`src/rtl/pipe_ctrl.sv`:
```
// Pipeline sequencer for the 5-stage R2000 core: PC/IF control, bubble and flush
// generation, load-use / HI/LO / imem interlocks and exception entry/return.
module pipe_ctrl #(
  parameter int MULDIV_CYCLES = 12,
  parameter int CNT_W         = 6
) (
  input  logic       clk,
  input  logic       rst_n,
  input  logic       imem_ready,
  input  logic [4:0] id_rs,
  input  logic [4:0] id_rt,
  input  logic       id_uses_rt,
  input  logic       id_mfhilo,
  input  logic       id_rfe,
  input  logic       br,
  input  logic       ex_memread,
  input  logic [4:0] ex_rt,
  input  logic       muldiv_start,
  input  logic       except,
  output logic       pc_en,
  output logic [1:0] pc_sel,
  output logic       ifid_en,
  output logic       ifid_flush,
  output logic       idex_flush,
  output logic       exmem_flush,
  output logic       epc_we,
  output logic       muldiv_busy,
  output logic       in_handler
);

  typedef enum logic [1:0] {
    RUN         = 2'b00,
    EXC_ENTRY   = 2'b01,
    EXC_HANDLER = 2'b10
  } state_t;

  localparam logic [1:0]       SEL_SEQ  = 2'b00;
  localparam logic [1:0]       SEL_BR   = 2'b01;
  localparam logic [1:0]       SEL_EXC  = 2'b10;
  localparam logic [CNT_W-1:0] CNT_LOAD = CNT_W'(MULDIV_CYCLES - 1);

  state_t           state_r;
  logic [CNT_W-1:0] cnt_r;
  logic             busy_r;

  logic lu_haz_s;
  logic hl_haz_s;
  logic stall_s;
  logic exc_acc_s;

  assign lu_haz_s  = ex_memread && (ex_rt != 5'd0) &&
                     ((ex_rt == id_rs) || (id_uses_rt && (ex_rt == id_rt)));
  assign hl_haz_s  = busy_r && id_mfhilo;
  assign stall_s   = lu_haz_s || hl_haz_s || !imem_ready;
  // except is masked once the handler sequence has started
  assign exc_acc_s = except && (state_r == RUN);

  // Sequencer state: exception entry, handler, rfe return
  always_ff @(posedge clk or negedge rst_n) begin
    if (!rst_n) begin
      state_r <= RUN;
    end else begin
      case (state_r)
        RUN: begin
          if (exc_acc_s) state_r <= EXC_ENTRY;
          else           state_r <= RUN;
        end
        EXC_ENTRY: state_r <= EXC_HANDLER;
        EXC_HANDLER: begin
          if (id_rfe && !stall_s) state_r <= RUN;
          else                    state_r <= EXC_HANDLER;
        end
        default: state_r <= RUN;
      endcase
    end
  end

  // HI/LO busy counter; an accepted exception abandons the operation
  always_ff @(posedge clk or negedge rst_n) begin
    if (!rst_n) begin
      cnt_r  <= {CNT_W{1'b0}};
      busy_r <= 1'b0;
    end else if (exc_acc_s) begin
      cnt_r  <= {CNT_W{1'b0}};
      busy_r <= 1'b0;
    end else if (muldiv_start) begin
      cnt_r  <= CNT_LOAD;
      busy_r <= 1'b1;
    end else if (busy_r) begin
      if (cnt_r == {CNT_W{1'b0}}) begin
        busy_r <= 1'b0;
      end else begin
        cnt_r  <= cnt_r - {{(CNT_W-1){1'b0}}, 1'b1};
      end
    end else begin
      cnt_r  <= cnt_r;
      busy_r <= busy_r;
    end
  end

  // Per-cycle pipeline controls: exception > stall > branch > sequential
  always_comb begin
    pc_en       = 1'b1;
    pc_sel      = SEL_SEQ;
    ifid_en     = 1'b1;
    ifid_flush  = 1'b0;
    idex_flush  = 1'b0;
    exmem_flush = 1'b0;
    epc_we      = 1'b0;
    if (!rst_n) begin
      pc_en   = 1'b0;
      ifid_en = 1'b0;
    end else if (exc_acc_s) begin
      pc_sel      = SEL_EXC;
      epc_we      = 1'b1;
      ifid_flush  = 1'b1;
      idex_flush  = 1'b1;
      exmem_flush = 1'b1;
    end else if (stall_s) begin
      pc_en      = 1'b0;
      ifid_en    = 1'b0;
      idex_flush = 1'b1;
    end else if (br) begin
      pc_sel = SEL_BR;
    end else begin
      pc_sel = SEL_SEQ;
    end
  end

  assign muldiv_busy = busy_r && rst_n;
  assign in_handler  = (state_r == EXC_HANDLER) && rst_n;

endmodule

```
`config.mk`:
```
export PLATFORM = ihp-sg13g2
export DESIGN_NAME = pipe_ctrl
export DESIGN_NICKNAME = d
export VERILOG_FILES = /design/src/rtl/pipe_ctrl.sv
export SDC_FILE = /design/constraint.sdc
export NUM_CORES = 1
export LEC_CHECK = 0
export BUFFER_PORTS_ARGS = -buffer_cell sg13g2_buf_2
export CORE_AREA = 24 24 87 90
export CTS_CLUSTER_DIAMETER = 120
export DETAILED_ROUTE_END_ITERATION = 16
export DIE_AREA = 0 0 111 114
export SYNTH_ARGS = -nofsm -noshare
export SYNTH_HDL_FRONTEND = slang
export SYNTH_SLANG_ARGS = --single-unit
```
`constraint.sdc`:
```
create_clock -name clk -period 0.8 [get_ports clk]
set_input_delay 0.04 -clock clk [delete_from_list [all_inputs] [get_ports clk]]
set_output_delay 0.04 -clock clk [all_outputs]
set_load 0.01 [all_outputs]
```
==> PnR_summary.wiki, run 1 <==
{| class="wikitable"
! Metric !! Value
|-
| Number of failing setup endpoints in the final timing report || 13
|-
| Max rail drop VDD || 5.21 mV
|-
| Syn Area/Cell || 14.6 µm²
|-
| F_max || 1140 MHz
|-
| Leading cell type by number of instances after synthesis || xor2_1
|-
| Overall die width || 111 µm
|-
| CTS clk-pin slew, worst paths || 0.05 ns
|-
| Initial standard-cell utilization of the core || 30.0%
|-
| Number of antenna violations at the first check in global routing || 0
|-
| Weighted congestion at the end of routability-driven global placement || 0.550
|-
| Synthesized instance count || 78
|-
| Result of the run || complete, but fails checks
|-
| Post-Route Setup TNS || -0.572 ns
|-
| Placed cell count || 124
|-
| Metal2 layer wirelength in the final routing || 1970 µm
|-
| Setup skew after layout || 0.00216 ns
|-
| Proportion of layout cells with a drive suffix above 1 || 48.6%
|-
| Metal4 WL || 119 µm
|-
| Number of buffers added on ports || 34
|-
| Number of storage elements in the synthesis netlist || 9
|-
| Maximum number of pins on one net before global-route repair || 7
|-
| Buffer depth of the longest clock path || 2
|-
| Worst Setup Slack, final || -0.0768 ns
|-
| Post-synth top area share || 38.6%
|-
| Hold WC Path Type || in2reg
|-
| # H-tree levels || 1
|-
| Post-synthesis sequential area ratio || 38.6%
|-
| Kind of cell with the highest combined delay on the critical path || compound AO/OA/AOI/OAI gates
|-
| Number of filler cells placed in the layout || 236
|-
| WP data arrival || 0.84 ns
|-
| Global-route wire length before repair || 4830 µm
|-
| I/O Pins || 35
|-
| Buffer cell driving the clock tree root || buf_2
|-
| Cell repeated most along the worst path || buf_2
|-
| Worst path cell trace || buf_8, xor2_1, nor4_2, a22oi_1, o21ai_1, buf_2, a21o_1, buf_2
|-
| Dominant synthesized flop cell || dfrbpq_1
|-
| Crit Path Class || in2out
|-
| Area added between synthesis and finish || 66.1%
|-
| Setup repair after global routing missed its margin || yes
|-
| Violations in the final reports || negative setup slack
|-
| Max-Slew Margin vs Limit || 94.3%
|-
| Count of standard-cell rows || 16
|-
| DR WL Metal3 || 1340 µm
|-
| Post-route DRC || 0
|-
| Number of antenna repair diodes || 0
|-
| Final Max Slew Viols || 0
|-
| Vias post-DR || 732
|-
| Die Height || 114 µm
|-
| Total Nets Final || 164
|-
| Pin slew with the least headroom to its limit || 0.142 ns
|-
| Placed Instance Area || 1540 µm²
|-
| Category of the worst setup path launch point || primary input
|-
| Average routed wire per standard cell || 24.9 µm
|-
| Post-synthesis cell type count || 21
|-
| Clock Sinks || 9
|-
| Finished layout cell area || 1900 µm²
|-
| Minimum clock period after layout || 0.877 ns
|-
| Aggregate global-route resource usage || 3.56%
|-
| Core Area || 3800 µm²
|-
| Clock latency at the later pin of the worst-skew pair || 0.16 ns
|-
| Die footprint || 12,700 µm²
|-
| Routed wire length || 3430 µm
|-
| Library cell occupying the most area in the post-synthesis netlist || dfrbpq_1
|-
| Area contributors post-synth || dfrbpq_1 39%, xor2_1 13%, a21oi_1 5.6%
|-
| Post-route ant nets || 0
|-
| Residual overflow from global routing || 0
|-
| Setup crit end kind || output pin
|-
| Max-cap check violation count || 0
|-
| Via count normalized by instance count || 5.30
|-
| Max-fanout violation count || 0
|-
| Fin. Hold Viols || 0
|-
| Cell leakage power || 132 nW
|-
| Post-synthesis instance area || 1140 µm²
|-
| WP data required || 0.76 ns
|-
| Largest fanout of any net on the critical path || 3
|-
| Post-synthesis net count || 103
|-
| Maximum cell stage delay along the critical path || 0.14 ns
|-
| N_taps || 0
|-
| Number of CTS-inserted buffers || 3
|-
| TritonCTS clock tree || built
|-
| Total of hold buffers inserted after clock tree synthesis || 0
|-
| 1st-pass router iterations || 4
|-
| Detail Placement HPWL || 2560 µm
|-
| Crit path max-delay cell type || nor4_2
|-
| Sum of internal, switching and leakage power || 1.89 mW
|-
| Worst path buffer plus inverter count || 3
|-
| Most frequent cells after synthesis || 10 x xor2_1, 9 x dfrbpq_1, 8 x nor2_1
|-
| Power density normalized to cell area || 998 nW/µm²
|-
| DRC marker count from the first detailed-route iteration || 62
|-
| Layout Cells excl Fill || 138
|-
| Synth warn || 1
|-
| Via count of the first global-routing pass || 751
|-
| Final Cycle Share || 110%
|-
| Final core occ || 49.9%
|}
[flip-flops by register name, indices dropped and copies added, names as in the netlist]
signal,flops
state_r,2
busy_r,1
cnt_r,6
[layout by cell type (no fill, tap or decap)]
cell / instances
buf_2: 36
buf_1: 20
xor2_1: 10
nor3_2: 9
nor2_1: 7
inv_1: 6
dfrbpq_1: 5
buf_8: 5
o21ai_1: 4
a21oi_1: 4
dfrbpq_2: 4
and2_1: 3
nand2_2: 3
a21oi_2: 3
nor4_2: 2
nor2b_1: 2
a21o_1: 2
buf_16: 2
or4_1: 1
xnor2_1: 1
a22oi_1: 1
nand2_1: 1
inv_2: 1
nor2_2: 1
and3_1: 1
nand2b_1: 1
mux2_1: 1
nor4_1: 1
nor2b_2: 1
[per-layer routing]
metal / share of wire [%] / vias up / global-route usage, %
Metal1: - / 389 / -
Metal2: 57 / 325 / 9.22
Metal3: 39 / 18 / 5.51
Metal4: 3.5 / 0 / 0
Metal5: 0 / - / 0
[through the flow]
stage / setup WS (ns) / hold slack [ns]
2_1_floorplan: 0.0146 / 0.0987
3_3_place_gp: -0.0744 / 0.216
3_5_place_dp: -0.123 / 0.219
4_1_cts: -0.121 / 0.0440
5_1_grt: -0.135 / 0.0625
6_report: -0.0768 / 0.0614
[final cells by class]
class | count | area, µm² | area share (%)
clock buffer | 3 | 27.2 | 1.44
clock inverter | 1 | 5.44 | 0.287
inverter | 6 | 34.5 | 1.82
multi-input combinational | 59 | 728 | 38.4
sequential | 9 | 448 | 23.6
timing repair buffer | 60 | 653 | 34.4
[worst paths after layout]
check                           cells past startpoint         end         start  slack (ns)
worst min-delay path                                2    cnt_r[2]  muldiv_start        0.06
min in group asynchronous                           2  state_r[0]         rst_n        0.24
worst max register to register                      6    cnt_r[1]      cnt_r[2]       -0.05
worst min register to register                      2  state_r[1]    state_r[1]        0.34
max in group asynchronous                           2    cnt_r[0]         rst_n        0.52
worst max-delay path                                8  idex_flush      id_rt[3]       -0.08
[where the power goes]
part           internal [mW]  total, mW  switching (mW)
combinational          0.427      0.836           0.409
clock                 0.0782      0.175          0.0964
sequential             0.816      0.883          0.0665
total                   1.32       1.89           0.571
[worst register-to-register path, stage by stage (launching register included)]
cell      delay, ns
dfrbpq_2       0.20
nor3_2         0.12
buf_1          0.11
a21oi_2        0.08
nand2b_1       0.07
mux2_1         0.11
a21oi_1        0.05
[cells by family (layout without fill, tap and decap cells)]
kind of cell    after synthesis  after routing  share of synthesized area (%)
simple gates                 33             33                           28.5
buf+inv                      10             70                           5.41
flops                         9              9                           38.6
mux                           1              1                           1.59
xor+xnor                     11             11                           14.0
compound gates               14             14                           11.9
[repair_timing]
action | 4_1_cts | 5_1_grt
setup endpoints to repair | 12 | 14
resized for setup | 17 | 15
setup buffers | 5 | 7
pin swaps | 10 | 13
(Power assumes the default switching activity.)
==> inputs of run 2 (changes only) <==
- ABC_AREA: unset -> 1
==> PnR_summary.wiki, run 2 <==
{| class="wikitable"
! Metric !! Value
|-
| Result of the run || complete, but fails checks
|-
| Violations in the final reports || negative setup slack
|-
| Number of antenna repair diodes || 0 (unchanged)
|-
| Overall die width || 111 µm (unchanged)
|-
| Count of standard-cell rows || 16 (unchanged)
|-
| WP data required || 0.84 ns (+0.08 ns)
|-
| Clock Sinks || 9 (unchanged)
|-
| Flop pwr share || 43.7% (-2.9 points)
|-
| Max rail drop VDD || 11.6 mV (+120%)
|-
| Aggregate global-route resource usage || 3.94% (+0.39 points)
|-
| Post-route DRC || 0 (unchanged)
|-
| Maximum cell stage delay along the critical path || 0.19 ns (+0.05 ns)
|-
| Final Max Slew Viols || 0 (unchanged)
|-
| Worst path cell trace || nor2_2, nand4_1, nor2_2, nor2_2, o21ai_1, inv_2, nand2_1, o21ai_1
|-
| Crit path max-delay cell type || dfrbpq_1
|-
| Top routing layer in use || Metal4
|-
| Area added between synthesis and finish || 51.3%
|-
| Die footprint || 12,700 µm² (unchanged)
|-
| Leading cell type by number of instances after synthesis || nand2_1
|-
| Sum of internal, switching and leakage power || 2.04 mW (+8.0%)
|-
| Number of filler cells placed in the layout || 231 (-2.1%)
|-
| Synth warn || 1 (unchanged)
|-
| Average routed wire per standard cell || 21.6 µm (-13%)
|-
| Crit Path Class || reg2reg
|-
| Via count normalized by instance count || 4.99 (-6.0%)
|-
| Syn Area/Cell || 12.0 µm² (-18%)
|-
| Total Nets Final || 188 (+15%)
|-
| Cell leakage power || 134 nW (+1.6%)
|-
| Most common cell after layout, fill and taps aside || buf_2
|-
| Maximum number of pins on one net before global-route repair || 8 (+1)
|-
| Metal2 layer wirelength in the final routing || 2320 µm (+18%)
|-
| Post-synthesis sequential area ratio || 35.9% (-2.7 points)
|-
| Initial standard-cell utilization of the core || 32.3% (+2.3 points)
|-
| Most frequent cells after synthesis || 18 x nand2_1, 15 x inv_1, 10 x nor2_1
|-
| Hold WC Path Type || in2async
|-
| Sequential standard cell area || 443 µm² (-1.2%)
|-
| DRC marker count from the first detailed-route iteration || 56 (-9.7%)
|-
| Sw frac || 31.6% (+1.4 points)
|-
| CTS clk-pin slew, worst paths || 0.06 ns (about the same)
|-
| Max-Slew Margin vs Limit || 91.5% (-2.8 points)
|-
| Pin slew with the least headroom to its limit || 0.213 ns (+0.0710 ns)
|-
| Dominant synthesized flop cell || dfrbpq_1
|-
| N_taps || 0 (unchanged)
|-
| Clock latency at the later pin of the worst-skew pair || 0.16 ns (about the same)
|-
| Library cell occupying the most area in the post-synthesis netlist || dfrbpq_1
|-
| Net switching component of the power || 645 µW (+13%)
|-
| Register ranked first by flip-flop count || cnt_r
|-
| Largest registers || cnt_r (6), state_r (2), busy_r (1)
|-
| Post-synthesis net count || 127 (+23%)
|-
| Detail Placement HPWL || 2850 µm (+11%)
|-
| Area contributors post-synth || dfrbpq_1 36%, nand2_1 11%, inv_1 6.6%
|-
| Weighted congestion at the end of routability-driven global placement || 0.466 (-15%)
|-
| Buffer cell driving the clock tree root || buf_2
|-
| Part of the power in the clock network || 8.6% (-0.6 points)
|-
| Number of storage elements in the synthesis netlist || 9 (unchanged)
|-
| Number of antenna violations at the first check in global routing || 0 (unchanged)
|-
| Max-fanout violation count || 0 (unchanged)
|-
| Residual overflow from global routing || 0 (unchanged)
|-
| Setup crit end kind || flip-flop
|-
| Largest fanout of any net on the critical path || 3 (unchanged)
|-
| I/O Pins || 35 (unchanged)
|-
| Proportion of layout cells with a drive suffix above 1 || 34.0% (-15 points)
|-
| Buffer depth of the longest clock path || 2 (unchanged)
|-
| Post-synth top area share || 35.9% (-2.7 points)
|-
| Synthesized instance count || 102 (+31%)
|-
| Final Cycle Share || 122% (+12 points)
|-
| Flip-flop count of the largest register, all copies and words added || 6 (unchanged)
|-
| Setup skew after layout || 0.00169 ns (-0.000473 ns)
|-
| Number of buffers added on ports || 34 (unchanged)
|-
| TritonCTS clock tree || built
|-
| Global-route wire length before repair || 5420 µm (+12%)
|-
| Core Area || 3800 µm² (unchanged)
|-
| Fin. Hold Viols || 0 (unchanged)
|-
| Cell repeated most along the worst path || nor2_2
|-
| Worst path buffer plus inverter count || 1 (-2)
|-
| Worst slack at placement || -0.136 ns (-0.0122 ns)
|-
| Via count of the first global-routing pass || 855 (+14%)
|-
| Routed wire length || 3500 µm (+2.0%)
|-
| 1st-pass router iterations || 3 (-1)
|-
| WP data arrival || 1.02 ns (+0.18 ns)
|-
| Area used by multi-input combinational logic || 679 µm² (-6.7%)
|-
| # H-tree levels || 1 (unchanged)
|-
| F_max || 1030 MHz (-10%)
|-
| Minimum clock period after layout || 0.976 ns (+0.0987 ns)
|-
| Setup repair after global routing missed its margin || yes
|-
| Category of the worst setup path launch point || flip-flop
|-
| Vias post-DR || 808 (+10%)
|-
| Layout Cells excl Fill || 162 (+17%)
|-
| Combinational share of power || 47.6% (+3.5 points)
|-
| Worst Setup Slack, final || -0.176 ns (-0.0987 ns)
|-
| Metal4 WL || 23 µm (-81%)
|-
| Commonest non-fill, non-tap cells in the layout || 35 x buf_2, 22 x buf_1, 18 x nand2_1
|-
| Post-synthesis instance area || 1230 µm² (+7.6%)
|-
| DR WL Metal3 || 1160 µm (-14%)
|-
| Placed cell count || 152 (+23%)
|-
| Post-synthesis cell type count || 20 (-4.8%)
|-
| Number of failing setup endpoints in the final timing report || 15 (+2)
|-
| Max-cap check violation count || 0 (unchanged)
|-
| Power density normalized to cell area || 1100 nW/µm² (+10%)
|-
| Cell internal power dissipation || 1.40 mW (+5.9%)
|-
| Die Height || 114 µm (unchanged)
|-
| Number of CTS-inserted buffers || 3 (unchanged)
|-
| Kind of cell with the highest combined delay on the critical path || simple AND/OR/NAND/NOR gates
|-
| Post-route ant nets || 0 (unchanged)
|}
[run 2: changes by cell type after synthesis, sizes merged, moves of 4 or more]
cell	delta
a21oi	-4
o21ai	+5
xor2	-6
nor2	+5
nand2	+14
inv	+13
nor3	-6
nand3	+6
[run 2: repair_timing]
| item | in CTS | in global routing |
|---|---|---|
| endpoints found under the setup margin | 14 | 16 |
| gates resized for setup | 14 | 2 |
| hold buffers | 0 | 0 |
| gates cloned | 0 | 0 |
| pin swaps | 2 | 4 |
| setup buffers | 8 | 2 |
[run 2: power by group through the flow]
stage / registers (mW) / clock network, mW / logic [mW]
after floorplan: 0.899 / 0 / 0.444
after global placement: 0.898 / 0 / 0.771
after detailed placement: 0.903 / 0 / 0.782
after CTS: 0.895 / 0.187 / 0.946
after global routing: 0.902 / 0.207 / 1.08
final: 0.894 / 0.177 / 0.974
[run 2: kinds of logic (layout without fill, tap and decap cells)]
group / Yosys count / in the layout / synth area share [%]
AOI/OAI and AO/OA: 13 / 13 / 9.90
xor gates and xnor gates: 8 / 8 / 9.45
buffers and inverters: 23 / 83 / 11.4
DFF: 9 / 9 / 35.9
and+or+nand+nor: 49 / 49 / 33.4
[run 2: path summary, 6_finish.rpt]
kind | from | endpoint | cells after the start | slack (ns)
max in group asynchronous | rst_n | cnt_r[2] | 2 | 0.50
worst min-delay path | rst_n | state_r[1] | 1 | 0.11
worst max register to register | cnt_r[1] | cnt_r[1] | 8 | -0.18
worst min register to register | cnt_r[5] | cnt_r[5] | 2 | 0.30
worst max-delay path | cnt_r[1] | cnt_r[1] | 8 | -0.18
min in group clk | id_rfe | state_r[1] | 4 | 0.13
[run 2: metrics by stage]
stage                     instance area (µm²)  TNS [ns]  utilization (%)  hold WS, ns
after floorplan                          1230    -0.411                -        0.137
after global placement                   1650    -0.442             43.5        0.265
after detailed placement                 1650    -0.650             43.5        0.273
after CTS                                1860     -1.39             48.8        0.103
after global routing                     1860     -2.66             48.9       0.0958
final                                    1860     -1.49             48.9        0.109
[run 2: layer usage]
| layer | vias to the layer above | global-route usage [%] |
|---|---|---|
| Metal5 | - | 0 |
| Metal2 | 364 | 12.0 |
| Metal3 | 4 | 4.80 |
| Metal4 | 0 | 0 |
| Metal1 | 440 | - |
[run 2: cell type report]
class	count	area share, %
Clock inverter	1	0.293
Multi-Input combinational cell	70	36.5
Clock buffer	3	1.46
Sequential cell	9	23.8
Timing Repair Buffer	60	31.8
Inverter	19	6.05
